===== config.mk =====
export PLATFORM = asap7
export DESIGN_NAME = round_controller
export DESIGN_NICKNAME = d
export VERILOG_FILES = /design/src/rtl/round_controller.sv
export SDC_FILE = /design/constraint.sdc
export NUM_CORES = 1
export LEC_CHECK = 0
export BUFFER_PORTS_ARGS = -buffer_cell BUFx4_ASAP7_75t_R
export CORE_ASPECT_RATIO = 1.5
export CORE_MARGIN = 0.5
export CORE_UTILIZATION = 46
export CORNER = WC
export DETAILED_ROUTE_END_ITERATION = 7
export GPL_ROUTABILITY_DRIVEN = 0
export GPL_TIMING_DRIVEN = 0
export MAX_ROUTING_LAYER = M5
export PLACE_DENSITY = 0.76
export SYNTH_ARGS = -nofsm -noshare
export SYNTH_HDL_FRONTEND = slang
export SYNTH_SLANG_ARGS = --single-unit

===== constraint.sdc =====
# times in ps, capacitances in fF
create_clock -name clk -period 490 [get_ports clk]
set_input_delay 24.5 -clock clk [delete_from_list [all_inputs] [get_ports clk]]
set_output_delay 24.5 -clock clk [all_outputs]
set_load 5 [all_outputs]

===== src/rtl/round_controller.sv =====
// rtl/round_controller.sv - session sequencer: request pattern, show it, time the response window, score
module round_controller #(
    parameter int TICK_DIV   = 300_000_000,
    parameter int SHOW_TICKS = 1,
    parameter int WAIT_TICKS = 1,
    parameter int NUM_ROUNDS = 8
) (
    input  logic       clk,
    input  logic       rst_n,
    input  logic       start,
    input  logic       abort,
    output logic       gen_req,
    input  logic       gen_ack,
    input  logic [3:0] gen_bits,
    input  logic [3:0] user_bits,
    output logic       disp_en,
    output logic [3:0] disp_bits,
    output logic       match,
    output logic [3:0] score,
    output logic [3:0] round_idx,
    output logic       busy,
    output logic       done
);

    typedef enum logic [2:0] {
        S_IDLE,
        S_REQ,
        S_SHOW,
        S_WAIT,
        S_CHECK,
        S_DONE
    } state_t;

    localparam logic [28:0] TICK_LAST  = 29'(TICK_DIV - 1);
    localparam logic [3:0]  SHOW_LAST  = 4'(SHOW_TICKS - 1);
    localparam logic [3:0]  WAIT_LAST  = 4'(WAIT_TICKS - 1);
    localparam logic [3:0]  ROUND_LAST = 4'(NUM_ROUNDS - 1);

    state_t      state;
    logic [28:0] tick_div_cnt;
    logic [3:0]  tick_cnt;
    logic [3:0]  pattern;
    logic [3:0]  sampled;
    logic        tick;
    logic        match_now;

    assign tick      = (tick_div_cnt == TICK_LAST);
    assign match_now = (sampled == pattern);

    always_ff @(posedge clk) begin
        if (!rst_n) begin
            state        <= S_IDLE;
            tick_div_cnt <= '0;
            tick_cnt     <= '0;
            pattern      <= '0;
            sampled      <= '0;
            gen_req      <= 1'b0;
            disp_en      <= 1'b0;
            disp_bits    <= '0;
            match        <= 1'b0;
            score        <= '0;
            round_idx    <= '0;
            busy         <= 1'b0;
            done         <= 1'b0;
        end else begin
            done <= 1'b0;
            if (state == S_IDLE) begin
                if (start) begin
                    state     <= S_REQ;
                    gen_req   <= 1'b1;
                    busy      <= 1'b1;
                    score     <= '0;
                    round_idx <= '0;
                    match     <= 1'b0;
                end
            end else if (abort) begin
                // Results of the interrupted session stay visible; only activity stops.
                state     <= S_IDLE;
                gen_req   <= 1'b0;
                disp_en   <= 1'b0;
                disp_bits <= '0;
                busy      <= 1'b0;
            end else begin
                if (state == S_SHOW || state == S_WAIT) begin
                    tick_div_cnt <= tick ? 29'd0 : tick_div_cnt + 29'd1;
                    if (tick) begin
                        tick_cnt <= tick_cnt + 4'd1;
                    end
                end
                case (state)
                    S_REQ: begin
                        if (gen_ack) begin
                            pattern      <= gen_bits;
                            gen_req      <= 1'b0;
                            disp_en      <= 1'b1;
                            disp_bits    <= gen_bits;
                            tick_div_cnt <= '0;
                            tick_cnt     <= '0;
                            state        <= S_SHOW;
                        end
                    end
                    S_SHOW: begin
                        if (tick && tick_cnt == SHOW_LAST) begin
                            disp_en      <= 1'b0;
                            disp_bits    <= '0;
                            tick_div_cnt <= '0;
                            tick_cnt     <= '0;
                            state        <= S_WAIT;
                        end
                    end
                    S_WAIT: begin
                        if (tick && tick_cnt == WAIT_LAST) begin
                            sampled <= user_bits;
                            state   <= S_CHECK;
                        end
                    end
                    S_CHECK: begin
                        match <= match_now;
                        if (match_now && score != 4'd15) begin
                            score <= score + 4'd1;
                        end
                        if (round_idx == ROUND_LAST) begin
                            done  <= 1'b1;
                            state <= S_DONE;
                        end else begin
                            round_idx <= round_idx + 4'd1;
                            gen_req   <= 1'b1;
                            state     <= S_REQ;
                        end
                    end
                    S_DONE: begin
                        busy  <= 1'b0;
                        state <= S_IDLE;
                    end
                    default: ;
                endcase
            end
        end
    end

endmodule


==> summary.md, run 1 <==
| Metric | Value |
|---|---|
| Status | finished clean |
| Clock Root Buffer | BUFx4 |
| Seq/Total Area, Yosys | 36.5% |
| CP startpoint kind | flop |
| Ys async rst share | 0% |
| Core area | 103 um2 |
| # IOs | 30 |
| Pin count of the biggest net entering global routing | 11 |
| Pint | 189 uW |
| Non-Filler Instances | 558 |
| Clock Pin Slew Worst Setup and Hold Paths | 32 ps |
| Final setup fails | 0 |
| Min-delay worst type | primary input to flop |
| Final Hold Vio Count | 0 |
| CP max FO | 8 |
| Pwr per Cell Area | 4440 nW/um2 |
| WL M2 | 323 um |
| Design Area, Final | 59.2 um2 |
| Worst slew pin tran | 99.8 ps |
| Layout area overhead | 21.4% |
| Final setup skew | 6.24 ps |
| Total track usage | 11.9% |
| Initial DRC count | 44 |
| TritonCTS clock tree | done |
| Syn Inst Count | 379 |
| Comb pwr share | 21.7% |
| PortBufs | 29 |
| Sw power | 73.6 uW |
| Vias in the first global route | 3,310 |
| Sw Ratio | 28.0% |
| Die Height | 13.6 um |
| Buffers plus inverters on the worst setup path | 2 |
| RSZ-0062 raised after global routing | true |
| Final worst-path cycle share | 99.3% |
| Chip width | 9.41 um |
| Row cnt | 46 |
| Slew headroom | 68.8% |
| Largest area contributor in the netlist | DFFHQNx1 |
| Syn Nets | 392 |
| Clock power frac | 31.3% |
| Global route overflow | 0 |
| H-tree depth | 3 |
| CP Cell Sequence | OR4x1, OR2x2, OR5x1, OR3x1, BUFx6f, NAND2x2, OA211x2, BUFx6f |
| DPL Wire Length | 642 um |
| CTS max path bufs | 2 |
| Leak | 0.878 uW |
| R2r setup slk | 3 ps |
| Vias/cell | 6.54 |
| Via count | 3,652 |
| WS Path Type | flop to flop |
| Top cells by instance count after synthesis | DFFHQNx1, INVx1, NAND2x1 |
| WL final | 922 um |
| Clock latency on the worst-skew pair | 92 ps |
| Mean area per synthesized cell | 0.129 um2 |
| Initial core utilization | 47.2% |
| Post-route minimum period | 487 ps |
| Synth top area share | 36.5% |
| Flops & latches, synth | 61 |
| Final Max Slew Viols | 0 |
| Synth area leaders | DFFHQNx1, NAND2x1, OA211x2, AND3x1, OR3x1 |
| First-pass GRT wire length | 1.48 mm |
| DP Area | 54.4 um2 |
| CTS Buf Count | 9 |
| WL/cell | 1.65 um |
| Clock sinks | 61 |
| Antenna Cells | 0 |
| WP data required | 565 ps |
| M4 WL | 58 um |
| Sequential share of power | 47.0% |
| DR pass1 iterations | 4 |
| Worst EP arrival | 561 ps |
| M3 WL post-DR | 517 um |
| Netlist cell types | 33 |
| Die ar. | 128 um2 |
| Slowest CP cell | DFFHQNx1 |
| DRC Markers | 0 |
| Max Clk Rate | 2050 MHz |
| Remaining antenna violation count after routing | 0 |
| Worst path most repeated cell | BUFx6f |
| Top_reg_cell synth | DFFHQNx1 |
| CP top delay family | simple AND/OR/NAND/NOR gates |
| Max VDD drop | 0.00166 V |
| Final net count | 474 |
| Count leader, synth | DFFHQNx1 |
| Worst path max stage delay | 98 ps |
| Crit. End Element | flop |
| Ratio of cells with drive above 1 in the final layout | 48.1% |
| Ys Warns | 1 |
| Max-cap viol count | 0 |
| Netlist Area Pre-Place | 48.8 um2 |
| Setup TNS | 0 ps |
| Cells after DPL | 500 |
==> power groups by stage <==
stage                     combinational, uW  sequential [uW]  clock (uW)
after global placement                 55.3              128           0
final                                  57.1              124        82.4
after detailed placement               55.7              128           0
after global routing                   59.9              124        87.4
after floorplan                        45.5              128           0
after CTS                              56.8              124        82.8
==> cells by family after synthesis <==
kind of cell	Yosys count	share of synthesized area, %
XOR/XNOR	21	6.91
AND/OR/NAND/NOR	163	31.8
adder cells (fa/ha/maj)	1	0.269
buffers and inverters	69	9.72
AO/OA/AOI/OAI	64	14.8
flip-flops	61	36.5
==> layer usage <==
layer / vias to the layer above / global-route usage, % / share of wire [%]
M1: 1479 / - / -
M2: 1989 / 17.3 / 35
M3: 159 / 20.8 / 56
M4: 25 / 2.99 / 6.3
M5: 0 / 3.18 / 2.5
M6: 0 / - / 0
M7: - / - / 0
==> flip-flops by register name (all words and copies together) (netlist names), 3 cells and up <==
name / flops
disp_bits: 4
tick_div_cnt: 29
state: 3
tick_cnt: 4
score: 4
sampled: 4
round_idx: 4
pattern: 4
==> what timing repair did <==
| item | CTS | global route |
|---|---|---|
| setup buffers | 18 | 22 |
| hold buffers | 1 | 1 |
| gates resized for setup | 2 | 3 |
| pin swaps | 1 | 12 |
| endpoints found under the setup margin | 22 | 15 |
| endpoints found under the hold margin | 2 | 1 |
==> stage by stage <==
| stage | utilization, % | hold WS, ps | power (uW) | setup slack, ps |
|---|---|---|---|---|
| 3_5_place_dp | 52.7 | 79.4 | 184 | -31.8 |
| 5_1_grt | 57.3 | 0.514 | 271 | -3.84 |
| 6_report | 57.3 | 5.50 | 263 | 3.24 |
| 2_1_floorplan | - | 46.4 | 174 | -0.732 |
| 3_3_place_gp | 52.7 | 78.4 | 184 | -28.0 |
| 4_1_cts | 55.6 | 4.13 | 263 | 2.00 |
==> area by class of cell <==
cell class              count  area (um2)
inverters                  36        1.66
clock inverters             3       0.219
plain buffers              33        3.15
fillers                   538        44.1
repair buffers             71        6.04
clock buffers              13        1.39
well taps                  92        2.68
flip-flops and latches     61        17.8
multi-input cells         249        26.3
==> tightest hold or removal path: cells and delay by family <==
family	cells	cell delay [ps]
buf+inv	2	61
compound gates	1	34
==> layout by cell type (no fill, tap or decap), types with 2 or more instances in the layout <==
master | synthesis | final
OA211x2 | 18 | 18
XNOR2x2 | 9 | 9
AO221x1 | 2 | 2
OAI21x1 | 12 | 12
OA21x2 | 14 | 14
BUFx6f | 9 | 9
AND3x1 | 23 | 23
AO22x1 | 2 | 2
AND2x2 | 22 | 22
AND4x1 | 8 | 8
AOI21x1 | 5 | 5
AND5x1 | 4 | 4
OR5x1 | 8 | 8
OR4x2 | 8 | 8
BUFx4f | 0 | 2
INVx1 | 35 | 34
AO21x1 | 5 | 5
OR5x2 | 2 | 2
OR3x1 | 23 | 23
BUFx2 | 22 | 63
BUFx4 | 0 | 38
NOR3x1 | 2 | 2
NOR2x1 | 13 | 13
OR2x2 | 13 | 13
NAND2x1 | 24 | 23
AO32x1 | 5 | 5
BUFx3 | 2 | 4
DFFHQNx1 | 61 | 61
XOR2x2 | 12 | 12
INVx3 | 0 | 3
OR4x1 | 11 | 11
==> worst paths after layout <==
check | from | end | cells past startpoint
max | tick_div_cnt[23] | sampled[2] | 8
min | gen_bits[3] | disp_bits[3] | 3
max reg2reg | tick_div_cnt[23] | sampled[2] | 8
min reg2reg | busy | busy | 1
No activity file was read; power rests on OpenSTA's default activity.
==> inputs of run 2 (changes only) <==
--- a/config.mk
+++ b/config.mk
@@ -14,7 +14,8 @@
 export GPL_ROUTABILITY_DRIVEN = 0
 export GPL_TIMING_DRIVEN = 0
 export MAX_ROUTING_LAYER = M5
-export PLACE_DENSITY = 0.76
+export PLACE_DENSITY = 0.74
+export SETUP_SLACK_MARGIN = 30.0
 export SYNTH_ARGS = -nofsm -noshare
 export SYNTH_HDL_FRONTEND = slang
 export SYNTH_SLANG_ARGS = --single-unit
==> constraint.sdc (replaced) <==
# times in ps, capacitances in fF
create_clock -name clk -period 505 [get_ports clk]
set_input_delay 25.25 -clock clk [delete_from_list [all_inputs] [get_ports clk]]
set_output_delay 25.25 -clock clk [all_outputs]
set_load 5 [all_outputs]
==> run 2 against run 1 <==
  * Critical path depth is the same
  * Worst setup slack gained 23 ps
  * Non-clock buffer count grew 6
  * Combinational power shrank 1%
  * Sequential power shrank 3%
  * Sequential share of layout area shrank 0.15 points
  * Clock-buffer cell count is the same
  * Cell count grew 0.72%
==> summary.md, run 2 (synthesized netlist as in run 1, its figures left out) <==
| Metric | Value |
|---|---|
| Post-route minimum period | 479 ps (was 487 ps) |
| Max reg flops | 29 (unchanged) |
| Final Hold Vio Count | 0 (unchanged) |
| Global route overflow | 0 (unchanged) |
| Pwr per Cell Area | 4230 nW/um2 (was 4440 nW/um2) |
| Initial core utilization | 47.2% (unchanged) |
| Hold Path Depth | 3 (unchanged) |
| WS Path Type | flop to flop (unchanged) |
| Slew headroom | 69.7% (was 68.8%) |
| Largest Register | tick_div_cnt (unchanged) |
| Worst EP arrival | 566 ps (was 561 ps) |
| Final setup fails | 0 (unchanged) |
| DRC Markers | 0 (unchanged) |
| Via count | 3,614 (was 3,652) |
| Clock latency on the worst-skew pair | 89 ps (was 92 ps) |
| Status | finished clean (unchanged) |
| WP data required | 592 ps (was 565 ps) |
| WL/cell | 1.64 um (was 1.65 um) |
| Remaining antenna violation count after routing | 0 (unchanged) |
| Min-delay worst type | primary input to flop (unchanged) |
| TritonCTS clock tree | done (unchanged) |
| PortBufs | 29 (unchanged) |
| Chip width | 9.41 um (unchanged) |
| Worst slew pin tran | 97.0 ps (was 99.8 ps) |
| Die Height | 13.6 um (unchanged) |
| Crit. End Element | flop (unchanged) |
| DR pass1 iterations | 4 (unchanged) |
| Hold EP | disp_bits[0] (was disp_bits[3]) |
| Vias in the first global route | 3,401 (was 3,310) |
| Total track usage | 12.3% (was 11.9%) |
| Layout area overhead | 22.1% (was 21.4%) |
| Vias/cell | 6.43 (was 6.54) |
| Final Max Slew Viols | 0 (unchanged) |
| Row cnt | 46 (unchanged) |
| Core area | 103 um2 (unchanged) |
| Antenna Cells | 0 (unchanged) |
| Setup ws final | 26.4 ps (was 3.24 ps) |
| Ratio of cells with drive above 1 in the final layout | 48.5% (was 48.1%) |
| Die ar. | 128 um2 (unchanged) |
| RSZ-0062 raised after global routing | true (unchanged) |
| Pin count of the biggest net entering global routing | 11 (unchanged) |
| Clock sinks | 61 (unchanged) |
| Leak | 0.886 uW (was 0.878 uW) |
| CP startpoint kind | flop (unchanged) |
| Filler Cell Count | 563 (was 538) |
| Max-cap viol count | 0 (unchanged) |
| Critical R2R Launch | tick_div_cnt[0] (was tick_div_cnt[23]) |
| Post-layout util | 57.6% (was 57.3%) |
| # IOs | 30 (unchanged) |
| Commonest non-fill, non-tap cell in the layout | BUFx2 (unchanged) |
| WL final | 919 um (was 922 um) |
| H-tree depth | 3 (unchanged) |
| CTS Buf Count | 9 (unchanged) |
| Final worst-path cycle share | 94.8% (was 99.3%) |
| RR Endpoint | tick_div_cnt[22] (was sampled[2]) |
| Max VDD drop | 0.00162 V (was 0.00166 V) |
| Worst Reg2Reg Path Length in Cells | 8 (unchanged) |
| CTS max path bufs | 2 (unchanged) |
| First-pass GRT wire length | 1.52 mm (was 1.48 mm) |
| Hold_sp | gen_bits[0] (was gen_bits[3]) |
| Most frequent cells in the layout | BUFx2, DFFHQNx1, BUFx4 (unchanged) |
| Setup slack at placement | -15.8 ps (was -31.8 ps) |
| CP max FO | 6 (was 8) |
| Initial DRC count | 102 (was 44) |
| DPL Wire Length | 656 um (was 642 um) |
| R2r setup slk | 26 ps (was 3 ps) |
| Max Clk Rate | 2090 MHz (was 2050 MHz) |
| Final setup skew | 5.61 ps (was 6.24 ps) |
| Clock Pin Slew Worst Setup and Hold Paths | 30 ps (was 32 ps) |
| Clock Root Buffer | BUFx4 (unchanged) |
| Final net count | 480 (was 474) |
==> run 2: layer usage <==
layer | vias to the layer above | routed length (um) | global-route usage (%)
M1 | 1489 | - | -
M2 | 1943 | 328 | 18.3
M3 | 156 | 520 | 21.5
M4 | 26 | 48 | 2.38
M5 | 0 | 22 | 3.25
M6 | 0 | 0 | -
M7 | - | 0 | -
==> run 2: worst max-delay path by stage <==
| stage | startpoint | endpoint |
|---|---|---|
| 2_1_floorplan | tick_div_cnt[24] | sampled[0] |
| 4_1_cts | tick_div_cnt[2] | sampled[0] |
| 6_report | tick_div_cnt[0] | tick_div_cnt[22] |
| 3_5_place_dp | tick_div_cnt[24] | sampled[0] |
| 3_3_place_gp | tick_div_cnt[24] | sampled[1] |
| 5_1_grt | tick_div_cnt[0] | tick_div_cnt[22] |
==> run 2: cell type report <==
| cell class | count | area [um2] | area share [%] |
|---|---|---|---|
| tap | 92 | 2.68 | 4.51 |
| sequential | 61 | 17.8 | 29.9 |
| clock buffer | 13 | 1.39 | 2.33 |
| clock inverter | 1 | 0.0729 | 0.122 |
| inverter | 36 | 1.66 | 2.79 |
| timing repair buffer | 77 | 6.49 | 10.9 |
| buffer | 33 | 3.19 | 5.37 |
| multi-input combinational | 249 | 26.2 | 44.1 |
==> run 2: worst max-delay path: stages (launching register included) <==
cell and delay (ps):
DFFHQNx1 87, OR4x1 75, OR2x6 49, OR3x1 49
BUFx6f 31, OR4x1 64, OA21x2 43, OA211x2 50
BUFx6f 27
==> run 2: what timing repair did <==
action,in CTS,in global routing
setup buffers,37,10
hold endpoints to repair,2,0
resized for setup,2,5
endpoints found under the setup margin,39,23
hold buffers,1,0
pin swaps,12,12
==> run 2: through the flow <==
stage | hold WS [ps] | setup TNS, ps | area, um2 | std cells | total power, uW
after floorplan | 47.2 | 0 | 48.8 | 379 | 169
after global placement | 78.4 | -58.3 | 54.4 | 500 | 178
after detailed placement | 78.9 | -69.6 | 54.4 | 500 | 179
after CTS | 5.63 | 0 | 58.7 | 552 | 252
after global routing | 2.45 | 0 | 59.5 | 562 | 260
final | 8.90 | 0 | 59.5 | 562 | 252
==> run 2: report_power, final <==
part	internal, uW	switching, uW
Clock	37.9	37.4
Sequential	118	1.81
Combinational	26.9	29.0
==> inputs of run 3 (changes only) <==
--- a/config.mk
+++ b/config.mk
@@ -14,7 +14,7 @@
 export GPL_ROUTABILITY_DRIVEN = 0
 export GPL_TIMING_DRIVEN = 0
 export MAX_ROUTING_LAYER = M5
-export PLACE_DENSITY = 0.74
+export PLACE_DENSITY = 0.66
 export SETUP_SLACK_MARGIN = 30.0
 export SYNTH_ARGS = -nofsm -noshare
 export SYNTH_HDL_FRONTEND = slang
==> run 3 against run 2 <==
  * Sequential share of layout area down 0.25 points
  * Cell area up 0.86%
  * Global-route usage up 0.063 points
  * Power up 4.3%
  * Fmax about the same
  * Largest power group unchanged
  * Highest routed layer unchanged
==> summary.md, run 3 (synthesized netlist as in run 1, its figures left out) <==
| Metric | Value |
|---|---|
| DRC Markers | 0 (unchanged) |
| Worst EP arrival | 551 ps (was 566 ps) |
| Most frequent cells in the layout | BUFx2, DFFHQNx1, BUFx4 (unchanged) |
| WP data required | 577 ps (was 592 ps) |
| Final net count | 482 (was 480) |
| Post-layout util | 58.1% (was 57.6%) |
| Commonest non-fill, non-tap cell in the layout | BUFx2 (unchanged) |
| Leak | 0.898 uW (was 0.886 uW) |
| WL/cell | 1.66 um (was 1.64 um) |
| Setup ws final | 26.3 ps (was 26.4 ps) |
| Die ar. | 128 um2 (unchanged) |
| Pint | 193 uW (was 183 uW) |
| Min-delay worst type | primary input to flop (unchanged) |
| Largest Register | tick_div_cnt (unchanged) |
| Chip width | 9.41 um (unchanged) |
| # IOs | 30 (unchanged) |
| WL final | 938 um (was 919 um) |
| Clock Root Buffer | BUFx4 (unchanged) |
| Pin count of the biggest net entering global routing | 11 (unchanged) |
| Sequential share of power | 45.7% (was 47.7%) |
| H-tree depth | 3 (unchanged) |
| Final worst-path cycle share | 94.8% (about the same) |
| Initial DRC count | 45 (was 102) |
| Core area | 103 um2 (unchanged) |
| Clock latency on the worst-skew pair | 89 ps (about the same) |
| Status | finished clean (unchanged) |
| Vias/cell | 6.38 (was 6.43) |
| Setup slack at placement | -17.7 ps (was -15.8 ps) |
| DP Area | 54.4 um2 (unchanged) |
| Design Area, Final | 60.0 um2 (was 59.5 um2) |
| RSZ-0062 raised after global routing | true (unchanged) |
| Via count | 3,597 (was 3,614) |
| CP startpoint kind | flop (unchanged) |
| Cells after DPL | 500 (unchanged) |
| Worst slew pin tran | 91.6 ps (was 97.0 ps) |
| First-pass GRT wire length | 1.53 mm (was 1.52 mm) |
| Comb pwr share | 21.8% (was 22.4%) |
| Max VDD drop | 0.00141 V (was 0.00162 V) |
| Final Hold Vio Count | 0 (unchanged) |
| Vias in the first global route | 3,460 (was 3,401) |
| Clock sinks | 61 (unchanged) |
| Final setup fails | 0 (unchanged) |
| PortBufs | 29 (unchanged) |
| Clock Pin Slew Worst Setup and Hold Paths | 31 ps (was 30 ps) |
| Pwr per Cell Area | 4380 nW/um2 (was 4230 nW/um2) |
| Global route overflow | 0 (unchanged) |
| Initial core utilization | 47.2% (unchanged) |
| Grt peak-use layer | M3 (unchanged) |
| Setup TNS | 0 ps (unchanged) |
| CTS max path bufs | 2 (unchanged) |
| Ratio of cells with drive above 1 in the final layout | 49.2% (was 48.5%) |
| Post-route minimum period | 479 ps (about the same) |
| Remaining antenna violation count after routing | 0 (unchanged) |
| DPL Wire Length | 661 um (was 656 um) |
| WS Path Type | flop to flop (unchanged) |
| Final Max Slew Viols | 0 (unchanged) |
| Sw Ratio | 26.2% (was 27.0%) |
| Row cnt | 46 (unchanged) |
| Final setup skew | 6.08 ps (was 5.61 ps) |
| Clock power frac | 32.5% (was 29.9%) |
| GR M4 Demand/Resource | 2.35% (was 2.38%) |
| Layout area overhead | 23.1% (was 22.1%) |
| Die Height | 13.6 um (unchanged) |
| Non-Filler Instances | 564 (was 562) |
| CTS Buf Count | 9 (unchanged) |
| M3 usage in global routing | 21.3% (was 21.5%) |
| Max-cap viol count | 0 (unchanged) |
| Crit. End Element | flop (unchanged) |
| Antenna Cells | 0 (unchanged) |
| DR pass1 iterations | 4 (unchanged) |
| TritonCTS clock tree | done (unchanged) |
| Routing usage on M2 | 18.4% (was 18.3%) |
| Total track usage | 12.3% (about the same) |
| Max reg flops | 29 (unchanged) |
| CP max FO | 8 (was 6) |
| Slew headroom | 71.4% (was 69.7%) |
| Max Clk Rate | 2090 MHz (about the same) |
| Sw power | 68.9 uW (was 68.1 uW) |
-- run 3: per-stage QoR --
stage / hold slack, ps / power (uW)
final: 8.42 / 263
after global routing: 2.50 / 270
after CTS: 5.93 / 262
after detailed placement: 79.5 / 179
after global placement: 78.6 / 179
after floorplan: 47.2 / 169
-- run 3: layout make-up --
type / count / area (um2)
Fill cell: 569 / 43.3
Timing Repair Buffer: 79 / 6.63
Tap cell: 92 / 2.68
Multi-Input combinational cell: 249 / 26.3
Clock buffer: 14 / 1.68
Buffer: 33 / 3.31
Inverter: 36 / 1.66
Sequential cell: 61 / 17.8
-- run 3: metal layers --
metal | routed length, um | vias to the layer above
M1 | - | 1493
M6 | 0 | 0
M7 | 0 | -
M3 | 516 | 147
M4 | 54 | 31
M2 | 337 | 1926
M5 | 29 | 0
-- run 3: critical path, cell delays in order (launching register included) --
cell	delay [ps]
DFFHQNx1	108
NAND2x1	21
OR5x1	80
OR5x1	80
OR3x1	53
BUFx6f	35
NAND2x1	15
OA211x2	44
BUFx6f	24
-- run 3: power by group through the flow --
| stage | clock (uW) | sequential [uW] | combinational [uW] |
|---|---|---|---|
| finish | 85.3 | 120 | 57.3 |
| global route | 90.2 | 120 | 60.1 |
| CTS | 86.6 | 120 | 55.4 |
| detailed placement | 0 | 125 | 54.3 |
| global placement | 0 | 125 | 54.0 |
| floorplan | 0 | 124 | 44.2 |
-- run 3: path summary, 6_finish.rpt --
check                                 startpoint      endpoint  slack (ps)  cells past startpoint
worst max-delay path            tick_div_cnt[11]    sampled[1]          26                      8
worst min register to register              busy          busy          79                      1
worst min-delay path                 gen_bits[2]  disp_bits[2]           8                      3
worst max register to register  tick_div_cnt[11]    sampled[1]          26                      8
-- run 3: timing repair --
item | in CTS | in global routing
hold buffers | 1 | 0
pin swaps | 12 | 24
setup buffers | 34 | 15
endpoints found under the hold margin | 2 | 0
endpoints found under the setup margin | 41 | 40
resized for setup | 5 | 9
